`src/rtl/ov7670_frame_writer.sv`:
```
// rtl/ov7670_frame_writer.sv - OV7670 RGB565 stream to SDRAM Avalon-MM single-beat write master
//
// Purpose: buffers camera pixels in a small FIFO tagged with their frame index and
// writes each one to BASE_ADDR + 2*index, so every frame lands linearly in memory.
//
// Ports:
//   clk_clk, reset_reset_n          clock, asynchronous active-low reset
//   enable                          level, capture frames continuously while 1
//   pix_valid, pix_sof, pix_data    pixel stream (sof marks pixel 0 of a frame)
//   avm_address/write/writedata     Avalon-MM write request (registered output stage)
//   avm_byteenable, avm_burstcount  constant 2'b11 / 1
//   avm_waitrequest                 slave stall
//   busy                            frame in progress (capturing or draining)
//   frame_done                      1-cycle pulse once the final write of a frame is accepted
//   frame_count                     completed frames, wraps
//   overflow                        sticky, a pixel was dropped on a full FIFO

module ov7670_frame_writer #(
  parameter logic [31:0] BASE_ADDR  = 32'h0000_0000,
  parameter int          H_RES      = 640,
  parameter int          V_RES      = 480,
  parameter int          FIFO_DEPTH = 16
) (
  input  logic        clk_clk,
  input  logic        reset_reset_n,
  input  logic        enable,
  input  logic        pix_valid,
  input  logic        pix_sof,
  input  logic [15:0] pix_data,
  output logic [31:0] avm_address,
  output logic        avm_write,
  output logic [15:0] avm_writedata,
  output logic [1:0]  avm_byteenable,
  output logic        avm_burstcount,
  input  logic        avm_waitrequest,
  output logic        busy,
  output logic        frame_done,
  output logic [7:0]  frame_count,
  output logic        overflow
);

  localparam int          AW       = $clog2(FIFO_DEPTH);
  localparam logic [18:0] LAST_IDX = 19'(H_RES * V_RES - 1);

  typedef enum logic [1:0] {
    IDLE,
    WAIT_SOF,
    CAPTURE,
    DRAIN
  } state_t;

  state_t      state, next_state;
  logic [18:0] pcnt, pcnt_next;
  logic [18:0] push_idx;
  logic        push_req;

  // FIFO storage: {pixel index, pixel}
  logic [34:0] mem [FIFO_DEPTH];
  logic [AW:0] wr_ptr, rd_ptr;
  logic [34:0] rd_data;
  logic        fifo_empty, fifo_full;
  logic        push, pop, drop;

  assign avm_byteenable = 2'b11;
  assign avm_burstcount = 1'b1;

  assign fifo_empty = (wr_ptr == rd_ptr);
  assign fifo_full  = (wr_ptr[AW] != rd_ptr[AW]) && (wr_ptr[AW-1:0] == rd_ptr[AW-1:0]);
  assign rd_data    = mem[rd_ptr[AW-1:0]];

  // The output stage takes a new entry when it is empty or its current write
  // completes this cycle, giving one write per clock with no bubbles.
  assign pop  = !fifo_empty && (!avm_write || !avm_waitrequest);
  // A pop in the same cycle frees a slot, so a full FIFO still accepts.
  assign push = push_req && (!fifo_full || pop);
  assign drop = push_req && fifo_full && !pop;

  always_ff @(posedge clk_clk or negedge reset_reset_n) begin
    if (!reset_reset_n) begin
      state <= IDLE;
      pcnt  <= '0;
    end else begin
      state <= next_state;
      pcnt  <= pcnt_next;
    end
  end

  always_comb begin
    next_state = state;
    pcnt_next  = pcnt;
    push_req   = 1'b0;
    push_idx   = pcnt;
    frame_done = 1'b0;
    busy       = 1'b0;
    case (state)
      IDLE: begin
        if (enable) next_state = WAIT_SOF;
      end
      WAIT_SOF: begin
        if (pix_valid && pix_sof) begin
          push_req   = 1'b1;
          push_idx   = '0;
          pcnt_next  = 19'd1;
          next_state = (LAST_IDX == 19'd0) ? DRAIN : CAPTURE;
        end
      end
      CAPTURE: begin
        busy = 1'b1;
        if (pix_valid) begin
          push_req  = 1'b1;
          // sof mid-frame restarts indexing; queued entries are still written
          push_idx  = pix_sof ? 19'd0 : pcnt;
          pcnt_next = push_idx + 19'd1;
          // pcnt advances even if this pixel gets dropped, keeping later addresses right
          if (push_idx == LAST_IDX) next_state = DRAIN;
        end
      end
      DRAIN: begin
        busy = 1'b1;
        if (fifo_empty && !avm_write) begin
          frame_done = 1'b1;
          next_state = enable ? WAIT_SOF : IDLE;
        end
      end
      default: next_state = IDLE;
    endcase
  end

  always_ff @(posedge clk_clk) begin
    if (push) mem[wr_ptr[AW-1:0]] <= {push_idx, pix_data};
  end

  always_ff @(posedge clk_clk or negedge reset_reset_n) begin
    if (!reset_reset_n) begin
      wr_ptr <= '0;
      rd_ptr <= '0;
    end else begin
      if (push) wr_ptr <= wr_ptr + 1'b1;
      if (pop)  rd_ptr <= rd_ptr + 1'b1;
    end
  end

  // Registered Avalon output stage; address/data hold while the slave stalls.
  always_ff @(posedge clk_clk or negedge reset_reset_n) begin
    if (!reset_reset_n) begin
      avm_write     <= 1'b0;
      avm_address   <= '0;
      avm_writedata <= '0;
    end else if (pop) begin
      avm_write     <= 1'b1;
      avm_address   <= BASE_ADDR + {12'd0, rd_data[34:16], 1'b0};
      avm_writedata <= rd_data[15:0];
    end else if (avm_write && !avm_waitrequest) begin
      avm_write     <= 1'b0;
    end
  end

  always_ff @(posedge clk_clk or negedge reset_reset_n) begin
    if (!reset_reset_n) begin
      frame_count <= '0;
      overflow    <= 1'b0;
    end else begin
      if (frame_done) frame_count <= frame_count + 8'd1;
      if (drop)       overflow    <= 1'b1;
    end
  end

endmodule

```
`config.mk`:
```
export PLATFORM = asap7
export DESIGN_NAME = ov7670_frame_writer
export DESIGN_NICKNAME = d
export VERILOG_FILES = /design/src/rtl/ov7670_frame_writer.sv
export SDC_FILE = /design/constraint.sdc
export NUM_CORES = 1
export LEC_CHECK = 0
export BUFFER_PORTS_ARGS = -buffer_cell BUFx3_ASAP7_75t_R
export CAP_MARGIN = 5
export CORE_MARGIN = 0.75
export CORE_UTILIZATION = 30
export CORNER = WC
export CTS_CLUSTER_DIAMETER = 50
export DETAILED_ROUTE_END_ITERATION = 10
export PLACE_DENSITY = 0.48
export SYNTH_ARGS = -nofsm -noshare
export SYNTH_HDL_FRONTEND = slang
export SYNTH_SLANG_ARGS = --single-unit
export TNS_END_PERCENT = 10
```
`constraint.sdc`:
```
# times in ps, capacitances in fF
create_clock -name clk_clk -period 1280 [get_ports clk_clk]
set_input_delay 128 -clock clk_clk [delete_from_list [all_inputs] [get_ports clk_clk]]
set_output_delay 128 -clock clk_clk [all_outputs]
set_load 0.5 [all_outputs]
```
`asap7_excerpts/config.mk`:
```
# Some lines of asap7/config.mk
# A value set with ?= is a default, which the design's own settings replace.
export DONT_USE_CELLS          = *x1p*_ASAP7* *xp*_ASAP7*
export DONT_USE_CELLS          += SDF* ICG*
export IO_PLACER_H             ?= M4
export IO_PLACER_V             ?= M5
export MIN_ROUTING_LAYER       ?= M2
export MIN_CLK_ROUTING_LAYER   ?= M4
export MAX_ROUTING_LAYER       ?= M7
```
`asap7_excerpts/tech.lef`:
```
# Some lines of asap7/lef/asap7_tech_1x_201209.lef
LAYER M1
  TYPE ROUTING ;
  DIRECTION VERTICAL ;
  PITCH 0.036 ;
  WIDTH 0.018 ;
END M1
LAYER M2
  TYPE ROUTING ;
  DIRECTION HORIZONTAL ;
  WIDTH 0.018 ;
  PITCH 0.045 0.036 ;
END M2
LAYER M3
  TYPE ROUTING ;
  DIRECTION VERTICAL ;
  PITCH 0.036 ;
  WIDTH 0.018 ;
END M3
LAYER M4
  TYPE ROUTING ;
  DIRECTION HORIZONTAL ;
  PITCH 0.048 ;
  WIDTH 0.024 ;
END M4
LAYER M5
  TYPE ROUTING ;
  DIRECTION VERTICAL ;
  PITCH 0.048 ;
  WIDTH 0.024 ;
END M5
LAYER M6
  TYPE ROUTING ;
  DIRECTION HORIZONTAL ;
  PITCH 0.064 ;
  WIDTH 0.032 ;
END M6
LAYER M7
  TYPE ROUTING ;
  DIRECTION VERTICAL ;
  PITCH 0.064 ;
  WIDTH 0.032 ;
  TYPE ROUTING ;
  DIRECTION VERTICAL ;
END M7
# Some lines of asap7/lef/asap7sc7p5t_28_R_1x_220121a.lef
SITE asap7sc7p5t
  CLASS CORE ;
  SIZE 0.054 BY 0.270 ;
END asap7sc7p5t
```
`asap7_excerpts/setRC.tcl`:
```
# Some lines of asap7/setRC.tcl
# Resistance in kohm and capacitance in fF, per um of wire. Final timing uses extracted values instead.
set_layer_rc -layer M2 -resistance 4.62311E-02 -capacitance 1.84542E-01
set_layer_rc -layer M3 -resistance 3.63251E-02 -capacitance 1.53955E-01
set_layer_rc -layer M4 -resistance 2.03083E-02 -capacitance 1.89434E-01
set_layer_rc -layer M5 -resistance 1.93005E-02 -capacitance 1.71593E-01
set_layer_rc -layer M6 -resistance 1.18619E-02 -capacitance 1.76146E-01
set_layer_rc -layer M7 -resistance 1.25311E-02 -capacitance 1.47030E-01
set_wire_rc -signal -resistance 3.23151E-02 -capacitance 1.73323E-01
set_wire_rc -clock -resistance 5.13971E-02 -capacitance 1.44549E-01
```
`asap7_excerpts/cells.lib`:
```
/* An excerpt, not the whole library; the values are those that the flow read. It holds, for a
   selection of cell families, the type with the most instances after synthesis (run 1). Some cells
   of the worst setup path after layout (run 1) are included. Delay tables are given for some arcs
   of that path. Of an arc's conditions, only those that set its delay on the path are kept. All
   files have the units and conditions of the first. Everything else is left out. */
/* asap7/lib/NLDM/asap7sc7p5t_AO_RVT_SS_nldm_211120.lib.gz */
library (asap7sc7p5t_AO_RVT_SS_nldm_211120) {
  delay_model : table_lookup;
  capacitive_load_unit (1,ff);
  leakage_power_unit : "1pW";
  time_unit : "1ps";
  voltage_unit : "1V";
  nom_temperature : 100;
  nom_voltage : 0.63;
  operating_conditions (PVT_0P63V_100C) {
    process : 1;
    temperature : 100;
    voltage : 0.63;
  }
  lu_table_template (delay_template_7x7_x1) {
    variable_1 : input_net_transition;
    variable_2 : total_output_net_capacitance;
  }
  cell (AOI21x1_ASAP7_75t_R) {
    area : 0.11664;
    leakage_power () {
      value : 1808.77;
    }
    pin (Y) {
      direction : output;
      function : "(!A1 * !B) + (!A2 * !B)";
      timing () {
        related_pin : "B";
        timing_sense : negative_unate;
        timing_type : combinational;
        when : "(A1 * !A2)";
        cell_fall (delay_template_7x7_x1) {
          index_1 ("5, 10, 20, 40, 80, 160, 320");
          index_2 ("0.36, 0.72, 1.44, 2.88, 5.76, 11.52, 23.04");
          values ( \
            "7.54271, 8.94355, 11.7421, 17.096, 27.7262, 48.7609, 90.5385", \
            "9.34375, 10.7954, 13.5252, 18.9195, 29.5741, 50.6164, 92.3416", \
            "12.3471, 14.2213, 17.3243, 22.6154, 33.2502, 54.3644, 96.0555", \
            "16.5252, 19.1656, 23.3249, 30.1635, 41.1507, 62.0488, 103.577", \
            "22.3744, 25.931, 31.9735, 41.4654, 55.6346, 77.4629, 118.696", \
            "30.7902, 35.6054, 43.9406, 56.9606, 76.8699, 106.009, 150.045", \
            "42.9402, 49.5255, 60.7004, 78.4038, 106.171, 147.247, 206.729" \
          );
        }
      }
    }
    pin (A1) {
      direction : input;
      capacitance : 1.02945;
    }
    pin (A2) {
      direction : input;
      capacitance : 0.885352;
    }
    pin (B) {
      direction : input;
      capacitance : 1.06635;
    }
  }
}
/* asap7/lib/NLDM/asap7sc7p5t_INVBUF_RVT_SS_nldm_220122.lib.gz */
library (asap7sc7p5t_INVBUF_RVT_SS_nldm_211120) {
  cell (INVx1_ASAP7_75t_R) {
    area : 0.04374;
    leakage_power () {
      value : 707.158;
    }
    pin (Y) {
      direction : output;
      function : "!A";
    }
    pin (A) {
      direction : input;
      capacitance : 0.578766;
    }
  }
}
/* asap7/lib/NLDM/asap7sc7p5t_SEQ_RVT_SS_nldm_220123.lib */
library (asap7sc7p5t_SEQ_RVT_SS_nldm_220123) {
  lu_table_template (delay_template_7x7) {
    variable_1 : input_net_transition;
    variable_2 : total_output_net_capacitance;
  }
  cell (DFFASRHQNx1_ASAP7_75t_R) {
    area : 0.37908;
    pin (QN) {
      direction : output;
      function : "IQN";
      timing () {
        related_pin : "CLK";
        timing_sense : non_unate;
        timing_type : rising_edge;
        cell_rise (delay_template_7x7) {
          index_1 ("5, 10, 20, 40, 80, 160, 320");
          index_2 ("0.72, 1.44, 2.88, 5.76, 11.52, 23.04, 46.08");
          values ( \
            "75.4111, 83.5419, 97.0244, 119.339, 158.132, 232.379, 380.235", \
            "77.2531, 85.3986, 98.8772, 121.191, 159.987, 234.236, 382.081", \
            "80.9714, 89.1247, 102.605, 124.919, 163.711, 237.961, 385.814", \
            "87.9139, 96.0466, 109.524, 131.846, 170.7, 245.036, 392.446", \
            "98.813, 106.946, 120.426, 142.748, 181.592, 255.913, 403.476", \
            "114.235, 122.371, 135.837, 158.144, 196.988, 271.286, 418.959", \
            "135.732, 143.872, 157.338, 179.663, 218.5, 292.651, 440.443" \
          );
        }
      }
    }
    pin (CLK) {
      direction : input;
      capacitance : 0.433982;
    }
    pin (D) {
      direction : input;
      capacitance : 0.527811;
    }
    pin (RESETN) {
      direction : input;
      capacitance : 0.704025;
    }
    pin (SETN) {
      direction : input;
      capacitance : 1.02641;
    }
    ff (IQN,IQNN) {
      clear : "!SETN";
      clocked_on : "CLK";
      next_state : "!D";
      preset : "!RESETN";
    }
  }
  cell (DFFHQNx1_ASAP7_75t_R) {
    area : 0.2916;
    leakage_power () {
      value : 3148.24;
    }
    pin (QN) {
      direction : output;
      function : "IQN";
    }
    pin (CLK) {
      direction : input;
      capacitance : 0.446638;
    }
    pin (D) {
      direction : input;
      capacitance : 0.524726;
    }
    ff (IQN,IQNN) {
      clocked_on : "CLK";
      next_state : "!D";
    }
  }
}
/* asap7/lib/NLDM/asap7sc7p5t_SIMPLE_RVT_SS_nldm_211120.lib.gz */
library (asap7sc7p5t_SIMPLE_RVT_SS_nldm_211120) {
  lu_table_template (delay_template_7x7_x1) {
    variable_1 : input_net_transition;
    variable_2 : total_output_net_capacitance;
  }
  cell (AND3x1_ASAP7_75t_R) {
    area : 0.08748;
    leakage_power () {
      value : 1507.8;
    }
    pin (Y) {
      direction : output;
      function : "(A * B * C)";
    }
    pin (A) {
      direction : input;
      capacitance : 0.548668;
    }
    pin (B) {
      direction : input;
      capacitance : 0.511133;
    }
    pin (C) {
      direction : input;
      capacitance : 0.510343;
    }
  }
  cell (NAND2x1_ASAP7_75t_R) {
    area : 0.08748;
    leakage_power () {
      value : 1019.9;
    }
    pin (Y) {
      direction : output;
      function : "(!A) + (!B)";
    }
    pin (A) {
      direction : input;
      capacitance : 0.924899;
    }
    pin (B) {
      direction : input;
      capacitance : 0.924444;
    }
  }
  cell (XNOR2x2_ASAP7_75t_R) {
    area : 0.16038;
    pin (Y) {
      direction : output;
      function : "(A * B) + (!A * !B)";
      timing () {
        related_pin : "B";
        timing_sense : negative_unate;
        timing_type : combinational;
        when : "!A";
        cell_fall (delay_template_7x7_x1) {
          index_1 ("5, 10, 20, 40, 80, 160, 320");
          index_2 ("1.44, 2.88, 5.76, 11.52, 23.04, 46.08, 92.16");
          values ( \
            "51.3078, 56.915, 65.9731, 81.4372, 110.101, 166.17, 277.841", \
            "52.9318, 58.5412, 67.5719, 83.0683, 111.733, 167.797, 279.48", \
            "55.9515, 61.5495, 70.5937, 86.0931, 114.759, 170.833, 282.501", \
            "61.3654, 66.9726, 76.0082, 91.496, 120.165, 176.244, 287.913", \
            "69.093, 74.6678, 83.7015, 99.2027, 127.833, 183.915, 295.574", \
            "80.7825, 86.3606, 95.3609, 110.77, 139.363, 195.42, 307.062", \
            "97.6364, 103.203, 112.251, 127.734, 156.332, 212.305, 323.952" \
          );
        }
      }
    }
    pin (A) {
      direction : input;
      capacitance : 0.902191;
    }
    pin (B) {
      direction : input;
      capacitance : 0.858791;
    }
  }
}
```
# ---- The excerpt's cells in the synthesized netlist (run 1)
# cell_type count area_um2
set synth_cell_usage {}
lappend synth_cell_usage {DFFHQNx1 560 163.296}
lappend synth_cell_usage {AND3x1 492 43.040}
lappend synth_cell_usage {INVx1 479 20.951}
lappend synth_cell_usage {AOI21x1 358 41.757}
lappend synth_cell_usage {NAND2x1 293 25.632}
lappend synth_cell_usage {DFFASRHQNx1 76 28.810}
lappend synth_cell_usage {XNOR2x2 17 2.726}
lappend synth_cell_usage {{types not in the excerpt (32)} 1236 124.601}
lappend synth_cell_usage {{all cells} 3511 450.814}

# ---- Cell delays on the worst setup path of the routed design (run 1)
# Extracted parasitics: loads include the wires, and delays are computed at the effective capacitance, not at the whole load.
dict set report layout_path_start {
  path_type {register -> register}
  launch_clock_arrival_ps 142.1
}
# cell_type pins edge_in_out input_wire_delay_ps in_slew_ps fanout load_cap_fF arc_delay_ps t_out_ps
set layout_path_arcs {}
lappend layout_path_arcs {DFFASRHQNx1 CLK->QN rise->rise 0.0 23.8 13 9.74 152.8 294.9}
lappend layout_path_arcs {XNOR2x2 B->Y rise->fall 0.7 161.0 2 1.08 79.5 375.1}
lappend layout_path_arcs {AND4x2 D->Y fall->fall 0.1 19.6 3 2.83 36.6 411.8}
lappend layout_path_arcs {AOI211x1 A1->Y fall->rise 0.2 21.1 1 0.68 23.0 434.9}
lappend layout_path_arcs {BUFx5 A->Y rise->rise 0.0 31.0 56 60.06 91.6 526.6}
lappend layout_path_arcs {BUFx6f A->Y rise->rise 6.0 204.9 74 57.27 109.7 642.3}
lappend layout_path_arcs {BUFx6f A->Y rise->rise 18.9 168.6 83 62.79 99.4 760.6}
lappend layout_path_arcs {BUFx5 A->Y rise->rise 26.9 194.6 63 45.68 125.9 913.4}
lappend layout_path_arcs {AND3x1 A->Y rise->rise 19.5 164.0 1 1.16 68.4 1001.3}
lappend layout_path_arcs {AOI21x1 B->Y rise->fall 0.1 29.5 1 0.59 15.8 1017.2}
dict set report layout_capture {
  arrival_time_ps 1017.2
  t_required_ps 1402.9
  slack_ps 385.6
}

==> summary.md, run 1 <==
| Metric | Value |
|---|---|
| Ys Warns | `1` |
| Mean Syn Cell Area | `roughly 0.13 sq um` |
| Flop pwr share | `41.5%` |
| Worst slew pin tran | `277.5 ps` |
| Fraction of layout cells with a size suffix above 1 | `23.90%` |
| RSZ-0062 raised after global routing | `no` |
| Post-CTS sizing | `0` |
| Fin util | `~31%` |
| Final Hold Vio Count | `0` |
| Starting Density | `30.16%` |
| Max cap viols | `0` |
| Pint | `1.589 mW` |
| Final net count | `3,430` |
| Hpwl dp | `6668 um` |
| Post-Route WL | `12,440 um` |
| Min Tclk post-route | `894.4 ps` |
| CTS tree | `done` |
| Ant. Diodes | `0` |
| Crit end category | `flop` |
| WHS | `17.39 ps` |
| Fin crit share | `69.87%` |
| Setup repair bufs after CTS | `0` |
| Slew margin rel. | `13.27%` |
| Placed insts | `roughly 3,700` |
| Non-filler instance count after layout | `3,797` |
| Antenna Nets Post-Route | `0` |
| Top post-synthesis cells by area | `DFFHQNx1, AND3x1, AOI21x1, OA211x2, DFFASRHQNx1` |
| Setup Skew | `between 15 and 20 ps` |
| Core ar. | `approximately 0.0015 sq mm` |
| Seq/Total Area, Yosys | `a little over two fifths` |
| Kind of critical path | `reg -> reg` |
| Final worst setup slack | `385.6 ps` |
| DR DRC count | `0` |
| Root buf cell | `BUFx8` |
| Vias per inst | `8.267` |
| Port bufs | `68` |
| Yosys reg bits | `between 600 and 700` |
| Post-synth ARST share | `between 10% and 20%` |
| Die height | `~40 um` |
| Clk slew on worst S/H paths | `24 ps` |
| Total GRT Usage | `8.939%` |
| Pin count of the biggest net entering global routing | `88` |
| Design Area, Final | `465.3 sq um` |
| Clock Latency Late Sink | `145 ps` |
| Psw | `867.9 uW` |
| FMAX | `between 1 and 1.5 GHz` |
| Initial DRT Pass Iterations | `5` |
| H-Tree Depth | `2` |
| Arr. time, crit path | `1017 ps` |
| GPL Wtd Cong | `between 0.5 and 0.6` |
| First-pass GRT wire length | `around 18,000 um` |
| Status | `completed` |
| Fill count | `a little under 7,000` |
| Syn Inst Count | `3,511` |
| Die X | `40.26 um` |
| Total CTS buffers | `39` |
| Pre-CTS WS | `just over 400 ps` |
| Sw Ratio | `35.25%` |
| DR vias | `31,390` |
| Post-synth top area share | `between 30% and 40%` |
| Power per cell area | `5292 mW/mm^2` |
| CP Data Required Time | `1403 ps` |
| Register Area | `192.1 sq um` |
| CTS Sinks | `636` |
| GRT overflow | `0` |
| Clock Path Buffers | `3` |
| # IOs | `85` |
| Leak | `5128 nW` |
| Yosys top cell by area | `DFFHQNx1` |
| Startpoint Class | `flop` |
| Tot Pwr | `2.462 mW` |
| Wire per inst | `~3.3 um` |
| Synth Flop Type | `DFFHQNx1` |
| Setup TNS | `0 ps` |
| Multi-input logic area | `roughly 210 sq um` |
| Area growth syn-to-layout | `3.218%` |
| Die area | `0.001621 sq mm` |
| Crit-path max FO | `83` |
| Fin. max-slew vios | `0` |
| VDD IR max | `about 1.7 mV` |
| Row count | `143` |
| DR iter-0 viols | `between 700 and 800` |
| HP Class | `in -> reg` |
| Comb pwr share | `42.8%` |
| Clk pwr share | `~16%` |
| Yosys cell types | `39` |
| Final setup violation count | `0` |
| Vias in the first global route | `26,910` |
| Placed cell area | `between 400 and 500 sq um` |
| Cell Area, Synth | `450.8 sq um` |
## worst paths after layout
kind / slack, ps / startpoint / end / cells after the start
max: 386 / wr_ptr[2]$_DFFE_PN0P_ / mem[14][30]$_DFFE_PP_ / 9
min: 17 / avm_waitrequest / avm_write$_DFFE_PN0P_ / 2
max reg2reg: 386 / wr_ptr[2]$_DFFE_PN0P_ / mem[14][30]$_DFFE_PP_ / 9
min reg2reg: 75 / mem[15][32]$_DFFE_PP_ / mem[15][32]$_DFFE_PP_ / 1
max in group asynchronous: 1007 / reset_reset_n / rd_ptr[1]$_DFFE_PN0P_ / 4
min in group asynchronous: 22 / reset_reset_n / avm_writedata[8]$_DFFE_PN0P_ / 2
## routing by layer
layer	GRT usage, %	wire (um)
M7	0	0
M4	1.921	873
M5	0.9415	160
M6	0	4
M2	23.26	5587
M3	17.40	5808
## power by group through the flow
stage	logic (mW)	clock network, mW	registers, mW
CTS	1.06	0.389	1.02
finish	1.05	0.385	1.02
global route	1.11	0.403	1.04
global placement	1.05	0	1.04
detailed placement	1.05	0	1.04
floorplan	0.930	0	1.02
## cells in the mapped netlist, types with 7 or more instances
cell type,n
BUFx6f,11
OR2x2,29
NAND2x2,12
AO21x1,142
AND3x1,492
OR4x1,13
AO21x2,110
BUFx3,91
OR3x1,49
XNOR2x2,17
AOI21x1,358
OA211x2,282
AND2x2,13
OAI21x1,27
NAND2x1,293
XOR2x2,8
OA33x2,70
DFFASRHQNx1,76
OA21x2,74
AO32x1,7
BUFx4f,16
BUFx2,245
NOR2x1,8
OR5x1,8
INVx1,479
DFFHQNx1,560
## registers in the layout, indices dropped and copies added, names as in the netlist, 2 cells and up
name / count
mem: 560
avm_address: 19
pcnt: 19
avm_writedata: 16
frame_count: 8
rd_ptr: 5
wr_ptr: 5
state: 2
## worst max-delay path: stages (launching register included)
cell	delay, ps
DFFASRHQNx1	153
XNOR2x2	79
AND4x2	37
AOI211x1	23
BUFx5	92
BUFx6f	110
BUFx6f	99
BUFx5	126
AND3x1	68
AOI21x1	16
## logic make-up (layout without fill, tap and decap cells)
logic type	after synthesis	count (layout)	synth area share, %
compound gates	1079	1079	26.96
simple gates	923	923	18.20
buf+inv	843	681	11.20
flops	636	636	42.61
xor+xnor	28	28	1.006
other cells	2	92	0.01940
## timing repair
action                     CTS  global route
hold endpoints to repair    12             0
hold buffers                 1             0
setup endpoints to repair    0             0
## cells in the final DEF, fill, tap and decap left out, types with 5 or more instances in the layout
cell type    netlist  routed
AND2x2            13      13
AND3x1           492     492
AO21x1           142     141
AO21x2           110     111
AO32x1             7       7
AOI21x1          358     358
BUFx10             0       8
BUFx16f            0      35
BUFx2            245      25
BUFx3             91      87
BUFx4f            16       5
BUFx5              0      16
BUFx6f            11       6
BUFx8              0       5
DFFASRHQNx1       76      76
DFFHQNx1         560     560
INVx1            479     478
INVx3              0       6
NAND2x1          293     293
NAND2x2           12      12
NOR2x1             8       8
OA211x2          282     282
OA21x2            74      74
OA33x2            70      70
OAI21x1           27      27
OR2x2             29      29
OR3x1             49      49
OR4x1             13      13
OR5x1              8       8
TIEHIx1            1      79
TIELOx1            1      13
XNOR2x2           17      17
XOR2x2             8       8
## cell type report
class | instances | share of cell area (%)
tie | 92 | 0.8648
sequential | 636 | 41.28
inverter | 479 | 4.512
tap | 358 | 2.243
clock buffer | 61 | 3.437
timing repair buffer | 130 | 2.560
multi-input combinational | 2030 | 44.73
clock inverter | 11 | 0.3697
Note: power is estimated with default switching activity, not from simulation.
==> run 2: changes to the inputs <==
Settings changed: PLACE_DENSITY 0.48 to 0.49.
Clock period 1280 ps to 800 ps, I/O delays scaled along.
==> summary.md, run 2 (same netlist as run 1, synthesis figures left out) <==
| Metric | Value |
|---|---|
| Hold path startpoint | `pix_sof (was avm_waitrequest)` |
| Final net count | `3,498 (was 3,430)` |
| DR iter-0 viols | `722 (was 752)` |
| Critical-path top delay cell | `BUFx5 (was DFFASRHQNx1)` |
| Clk slew on worst S/H paths | `23 ps (was 24 ps)` |
| Pre-CTS WS | `154.0 ps (was 405.9 ps)` |
| Setup repair bufs after CTS | `0 (unchanged)` |
| GPL Wtd Cong | `0.5400 (was 0.5361)` |
| Hold Path Cell Cnt | `4 (was 2)` |
| First-pass GRT wire length | `17,850 um (was 17,580 um)` |
| # IOs | `85 (unchanged)` |
| Crit end category | `flop (unchanged)` |
| Vias per inst | `8.302 (was 8.267)` |
| Clock Latency Late Sink | `142 ps (was 145 ps)` |
| CP Data Required Time | `923 ps (was 1403 ps)` |
| Die X | `40.26 um (unchanged)` |
| Pin count of the biggest net entering global routing | `82 (was 88)` |
| Worst slew pin tran | `259.0 ps (was 277.5 ps)` |
| Initial DRT Pass Iterations | `5 (unchanged)` |
| Die area | `0.001621 sq mm (unchanged)` |
| Commonest non-fill, non-tap cell in the layout | `DFFHQNx1 (unchanged)` |
| Status | `completed (unchanged)` |
| Commonest cells after routing, fill and taps aside | `DFFHQNx1, AND3x1, INVx1 (unchanged)` |
| Core ar. | `0.001495 sq mm (unchanged)` |
| Placed cell area | `452.0 sq um (was 447.5 sq um)` |
| DR WL M4 | `848 um (was 873 um)` |
| Setup Skew | `13.45 ps (was 15.73 ps)` |
| Length of routed M3 wiring | `6052 um (was 5808 um)` |
| Grt M3 use | `18.37% (was 17.40%)` |
| Slew margin rel. | `19.06% (was 13.27%)` |
| DR vias | `32,080 (was 31,390)` |
| Row count | `143 (unchanged)` |
| Startpoint Class | `flop (unchanged)` |
| VDD IR max | `2.761 mV (was 1.672 mV)` |
| Design Area, Final | `469.8 sq um (was 465.3 sq um)` |
| Vias in the first global route | `27,340 (was 26,910)` |
| Area growth syn-to-layout | `4.208% (was 3.218%)` |
| CTS Sinks | `636 (unchanged)` |
| DR DRC count | `0 (unchanged)` |
| Crit path cell chain | `BUFx6f > BUFx5 > BUFx6f > NAND2x1 > OA211x2 > OA33x2 > AOI21x1 > AOI21x1 (was XNOR2x2 > AND4x2 > AOI211x1 > BUFx5 > BUFx6f > BUFx6f > BUFx5 > AND3x1 > AOI21x1)` |
| Hpwl dp | `7151 um (was 6668 um)` |
| Port bufs | `68 (unchanged)` |
| Die height | `40.26 um (unchanged)` |
| Power per cell area | `8351 mW/mm^2 (was 5292 mW/mm^2)` |
| Fin. max-slew vios | `0 (unchanged)` |
| R2R Path End | `avm_writedata[5]$_DFFE_PN0P_ (was mem[14][30]$_DFFE_PP_)` |
| Setup TNS | `0 ps (unchanged)` |
| Cells on worst reg2reg path | `8 (was 9)` |
| Crit-path max FO | `74 (was 83)` |
| Arr. time, crit path | `781 ps (was 1017 ps)` |
| Busiest grt layer | `M2 (unchanged)` |
| Total CTS buffers | `39 (unchanged)` |
| GRT overflow | `0 (unchanged)` |
| Max stage delay on crit path | `109 ps (was 153 ps)` |
| Clock Path Buffers | `3 (unchanged)` |
| Worst Hold End | `pcnt[5]$_DFFE_PN0P_ (was avm_write$_DFFE_PN0P_)` |
| FMAX | `1.518 GHz (was 1.118 GHz)` |
| Final worst setup slack | `141.4 ps (was 385.6 ps)` |
| M2 usage | `23.07% (was 23.26%)` |
| RSZ-0062 raised after global routing | `no (unchanged)` |
| Final setup violation count | `0 (unchanged)` |
| Fin util | `31.43% (was 31.13%)` |
| Leak | `5221 nW (was 5128 nW)` |
| Fill count | `6,840 (was 6,757)` |
| R2R Setup Slk | `141 ps (was 386 ps)` |
| Final Hold Vio Count | `0 (unchanged)` |
| Wire per inst | `3.246 um (was 3.275 um)` |
| Total GRT Usage | `9.059% (was 8.939%)` |
| HP Class | `in -> reg (unchanged)` |
| Starting Density | `30.16% (unchanged)` |
| Antenna Nets Post-Route | `0 (unchanged)` |
| Min Tclk post-route | `658.6 ps (was 894.4 ps)` |
| GR Util M4 | `1.582% (was 1.921%)` |
| Max reg flops | `560 (unchanged)` |
| Fraction of layout cells with a size suffix above 1 | `25.36% (was 23.90%)` |
| Post-Route WL | `12,540 um (was 12,440 um)` |
| Kind of critical path | `reg -> reg (unchanged)` |
| H-Tree Depth | `2 (unchanged)` |
| CTS tree | `done (unchanged)` |
| Max cap viols | `0 (unchanged)` |
| R2r startpoint | `rd_ptr[0]$_DFFE_PN0P_ (was wr_ptr[2]$_DFFE_PN0P_)` |
| Root buf cell | `BUFx8 (unchanged)` |
| Fin crit share | `82.33% (was 69.87%)` |
| WL M2 | `5486 um (was 5587 um)` |
| Ant. Diodes | `0 (unchanged)` |
[run 2: cell count changes in the layout (fill, tap and decap cells not counted), sizes merged]
cell,before,now
CKINVDC,3,1
BUF,191,266
INV,487,481
[run 2: what timing repair did]
action	in CTS	in global routing
hold buffers	24	0
endpoints found under the hold margin	86	0
gates resized for setup	0	0
[run 2: how the worst max path moves through the flow]
stage / to / depth (start not counted) / startpoint / slack [ps]
2_1_floorplan: pcnt[13]$_DFFE_PN0P_ / 7 / pcnt[0]$_DFFE_PN0P_ / 325
3_3_place_gp: mem[4][34]$_DFFE_PP_ / 7 / rd_ptr[3]$_DFFE_PN0P_ / 159
3_5_place_dp: mem[4][27]$_DFFE_PP_ / 7 / rd_ptr[3]$_DFFE_PN0P_ / 154
4_1_cts: mem[4][24]$_DFFE_PP_ / 7 / rd_ptr[3]$_DFFE_PN0P_ / 145
5_1_grt: mem[14][24]$_DFFE_PP_ / 7 / rd_ptr[3]$_DFFE_PN0P_ / 121
6_report: avm_writedata[5]$_DFFE_PN0P_ / 8 / rd_ptr[0]$_DFFE_PN0P_ / 141
[run 2: critical path: cells and delay by family, from the launching register on]
kind            cells  cell delay (ps)
simple gates        1               27
compound gates      4              167
flops               1              103
buf+inv             3              288
[run 2: layer usage]
metal	part of all wire (%)	up-vias
M1	-	11750
M7	0	-
M2	44	18640
M6	0	0
M5	1.2	0
M4	6.8	133
M3	48	1563
[run 2: cell type report]
type | count | area (sq um) | share of cell area (%)
tie cells | 92 | 4.024 | 0.8566
repair buffers | 198 | 18.08 | 3.848
well taps | 358 | 10.44 | 2.222
inverters | 479 | 21.00 | 4.469
clock inverters | 3 | 0.4520 | 0.09621
flip-flops and latches | 636 | 192.1 | 40.89
clock buffers | 68 | 15.56 | 3.312
multi-input cells | 2030 | 208.1 | 44.30
[run 2: power breakdown]
part	total, mW	switching (mW)	internal (mW)
Combinational	1.71	0.879	0.830
Clock	0.580	0.269	0.311
Sequential	1.63	0.239	1.39
Total	3.92	1.39	2.53
[run 2: per-stage QoR]
stage          hold WS (ps)  total power [mW]  cells
2_1_floorplan         51.75             3.113   3601
5_1_grt               11.44             4.063   3864
3_5_place_dp          76.53             3.364   3769
3_3_place_gp          75.87             3.360   3769
6_report              21.93             3.923   3864
4_1_cts               11.53             3.933   3864
==> run 3: changes to the inputs <==
Clock period 800 ps to 550 ps, I/O delays scaled along.
==> summary.md, run 3 (same netlist as run 1, synthesis figures left out) <==
| Metric | Value |
|---|---|
| Ant. Diodes | `0 (unchanged)` |
| Final setup violation count | `1 (was 0)` |
| Slew margin rel. | `18.50% (was 19.06%)` |
| RSZ-0062 raised after global routing | `yes (was no)` |
| Failing checks | `setup timing` |
| DR DRC count | `0 (unchanged)` |
| Placed cell area | `459.9 sq um (was 452.0 sq um)` |
| Pint | `3.716 mW (was 2.531 mW)` |
| Post-Route WL | `13,050 um (was 12,540 um)` |
| Total CTS buffers | `39 (unchanged)` |
| Die height | `40.26 um (unchanged)` |
| Die X | `40.26 um (unchanged)` |
| Final net count | `3,601 (was 3,498)` |
| Kind of critical path | `reg -> reg (unchanged)` |
| Commonest non-fill, non-tap cell in the layout | `DFFHQNx1 (unchanged)` |
| # IOs | `85 (unchanged)` |
| Starting Density | `30.16% (unchanged)` |
| Fraction of layout cells with a size suffix above 1 | `27.54% (was 25.36%)` |
| Row count | `143 (unchanged)` |
| Cells on worst reg2reg path | `8 (unchanged)` |
| Die area | `0.001621 sq mm (unchanged)` |
| Pre-CTS WS | `24.48 ps (was 154.0 ps)` |
| Core ar. | `0.001495 sq mm (unchanged)` |
| Commonest cells after routing, fill and taps aside | `DFFHQNx1, AND3x1, INVx1 (unchanged)` |
| Worst setup startpoint | `rd_ptr[4]$_DFFE_PN0P_ (was rd_ptr[0]$_DFFE_PN0P_)` |
| CTS Sinks | `636 (unchanged)` |
| Crit-path max FO | `13 (was 74)` |
| Arr. time, crit path | `657 ps (was 781 ps)` |
| Final Hold Vio Count | `0 (unchanged)` |
| Clk slew on worst S/H paths | `25 ps (was 23 ps)` |
| DR vias | `32,710 (was 32,080)` |
| Startpoint Class | `flop (unchanged)` |
| Final worst setup slack | `-1.568 ps (was 141.4 ps)` |
| R2r startpoint | `rd_ptr[4]$_DFFE_PN0P_ (was rd_ptr[0]$_DFFE_PN0P_)` |
| GPL Wtd Cong | `0.5495 (was 0.5400)` |
| Clk pwr share | `14.6% (was 14.8%)` |
| Area growth syn-to-layout | `6.510% (was 4.208%)` |
| Max reg flops | `560 (unchanged)` |
| Initial DRT Pass Iterations | `4 (was 5)` |
| Status | `finished, violations left (was completed)` |
| HP Class | `in -> async (was in -> reg)` |
| CP Data Required Time | `655 ps (was 923 ps)` |
| Design Area, Final | `480.2 sq um (was 469.8 sq um)` |
| Vias in the first global route | `27,710 (was 27,340)` |
| Setup Skew | `15.19 ps (was 13.45 ps)` |
| Hpwl dp | `7901 um (was 7151 um)` |
| Root buf cell | `BUFx8 (unchanged)` |
| DR iter-0 viols | `706 (was 722)` |
| Power per cell area | `12,030 mW/mm^2 (was 8351 mW/mm^2)` |
| VDD IR max | `4.095 mV (was 2.761 mV)` |
| H-Tree Depth | `2 (unchanged)` |
| Vias per inst | `8.245 (was 8.302)` |
| FMAX | `1.813 GHz (was 1.518 GHz)` |
| Comb pwr share | `44.5% (was 43.6%)` |
| CTS tree | `done (unchanged)` |
| Setup TNS | `-1.568 ps (was 0 ps)` |
| Crit end category | `flop (unchanged)` |
| R2R Setup Slk | `-2 ps (was 141 ps)` |
| Tot Pwr | `5.776 mW (was 3.923 mW)` |
| Clock Path Buffers | `3 (unchanged)` |
| Flop pwr share | `40.9% (was 41.6%)` |
| Fill count | `6,941 (was 6,840)` |
| Sw Ratio | `35.57% (was 35.36%)` |
| Fin crit share | `100.3% (was 82.33%)` |
| Psw | `2.054 mW (was 1.387 mW)` |
| Crit path to | `mem[6][25]$_DFFE_PP_ (was avm_writedata[5]$_DFFE_PN0P_)` |
| Clock Latency Late Sink | `142 ps (about the same)` |
| R2R Path End | `mem[6][25]$_DFFE_PP_ (was avm_writedata[5]$_DFFE_PN0P_)` |
| Leak | `5450 nW (was 5221 nW)` |
| Port bufs | `68 (unchanged)` |
| Total GRT Usage | `9.409% (was 9.059%)` |
| Max cap viols | `0 (unchanged)` |
| Wire per inst | `3.289 um (was 3.246 um)` |
| Antenna Nets Post-Route | `0 (unchanged)` |
| Min Tclk post-route | `551.6 ps (was 658.6 ps)` |
| Worst slew pin tran | `260.8 ps (was 259.0 ps)` |
| First-pass GRT wire length | `18,400 um (was 17,850 um)` |
| GRT overflow | `0 (unchanged)` |
| Fin. max-slew vios | `0 (unchanged)` |
| Pin count of the biggest net entering global routing | `98 (was 82)` |
[run 3: cell types whose count changed in the layout (fill, tap and decap cells not counted), sizes merged]
| cell | before | now |
|---|---|---|
| BUF | 266 | 364 |
| INV | 481 | 486 |
[run 3: worst min path at each step]
stage	from	to	depth (start not counted)
global placement	mem[15][19]$_DFFE_PP_	mem[15][19]$_DFFE_PP_	1
finish	reset_reset_n	rd_ptr[0]$_DFFE_PN0P_	4
detailed placement	mem[15][17]$_DFFE_PP_	mem[15][17]$_DFFE_PP_	1
floorplan	reset_reset_n	avm_address[10]$_DFFE_PN0P_	0
CTS	pix_data[2]	mem[12][2]$_DFFE_PP_	3
global route	pix_data[10]	mem[0][10]$_DFFE_PP_	4
[run 3: layer usage]
metal | global-route usage [%] | up-vias | wire length, um
M1 | - | 11950 | -
M6 | 0 | 0 | 0
M5 | 1.025 | 0 | 157
M7 | 0 | - | 0
M2 | 24.11 | 19020 | 5638
M4 | 1.223 | 132 | 881
M3 | 19.20 | 1605 | 6369
[run 3: final cells by class]
class	instances	area (sq um)	area share, %
well taps	358	10.44	2.174
multi-input cells	2030	208.3	43.39
repair buffers	301	28.36	5.906
inverters	479	21.00	4.373
flip-flops and latches	636	192.1	40.01
clock buffers	63	15.00	3.125
tie cells	92	4.024	0.8381
clock inverters	8	0.9185	0.1913
[run 3: timing repair]
action                                  CTS  global route
endpoints found under the setup margin    1           362
hold buffers                             44             1
pin swaps                                 1             2
resized for setup                         2            18
gates cloned                              0             0
hold endpoints to repair                285             1
setup buffers                             2             2
[run 3: critical path, cell delays in order (launching register included)]
cell and delay (ps):
DFFASRHQNx1 94, BUFx3 36, XOR2x2 46, AND3x1 40, BUFx2 39, AO211x2 53, OR5x1 83, BUFx2 81
AOI21x1 31
[run 3: power by group through the flow]
stage          clock [mW]  combinational, mW  sequential [mW]
6_report            0.843               2.57             2.36
5_1_grt             0.882               2.69             2.40
4_1_cts             0.850               2.56             2.37
3_5_place_dp            0               2.54             2.41
3_3_place_gp            0               2.54             2.41
2_1_floorplan           0               2.16             2.36
[run 3: metrics by stage]
step / utilization (%) / cells / hold WS, ps
after floorplan: - / 3601 / 26.75
after global placement: 30.76 / 3847 / 75.75
after detailed placement: 30.76 / 3847 / 76.62
after CTS: 32.07 / 3964 / 0.3073
after global routing: 32.12 / 3967 / 0.6406
final: 32.12 / 3967 / 10.73
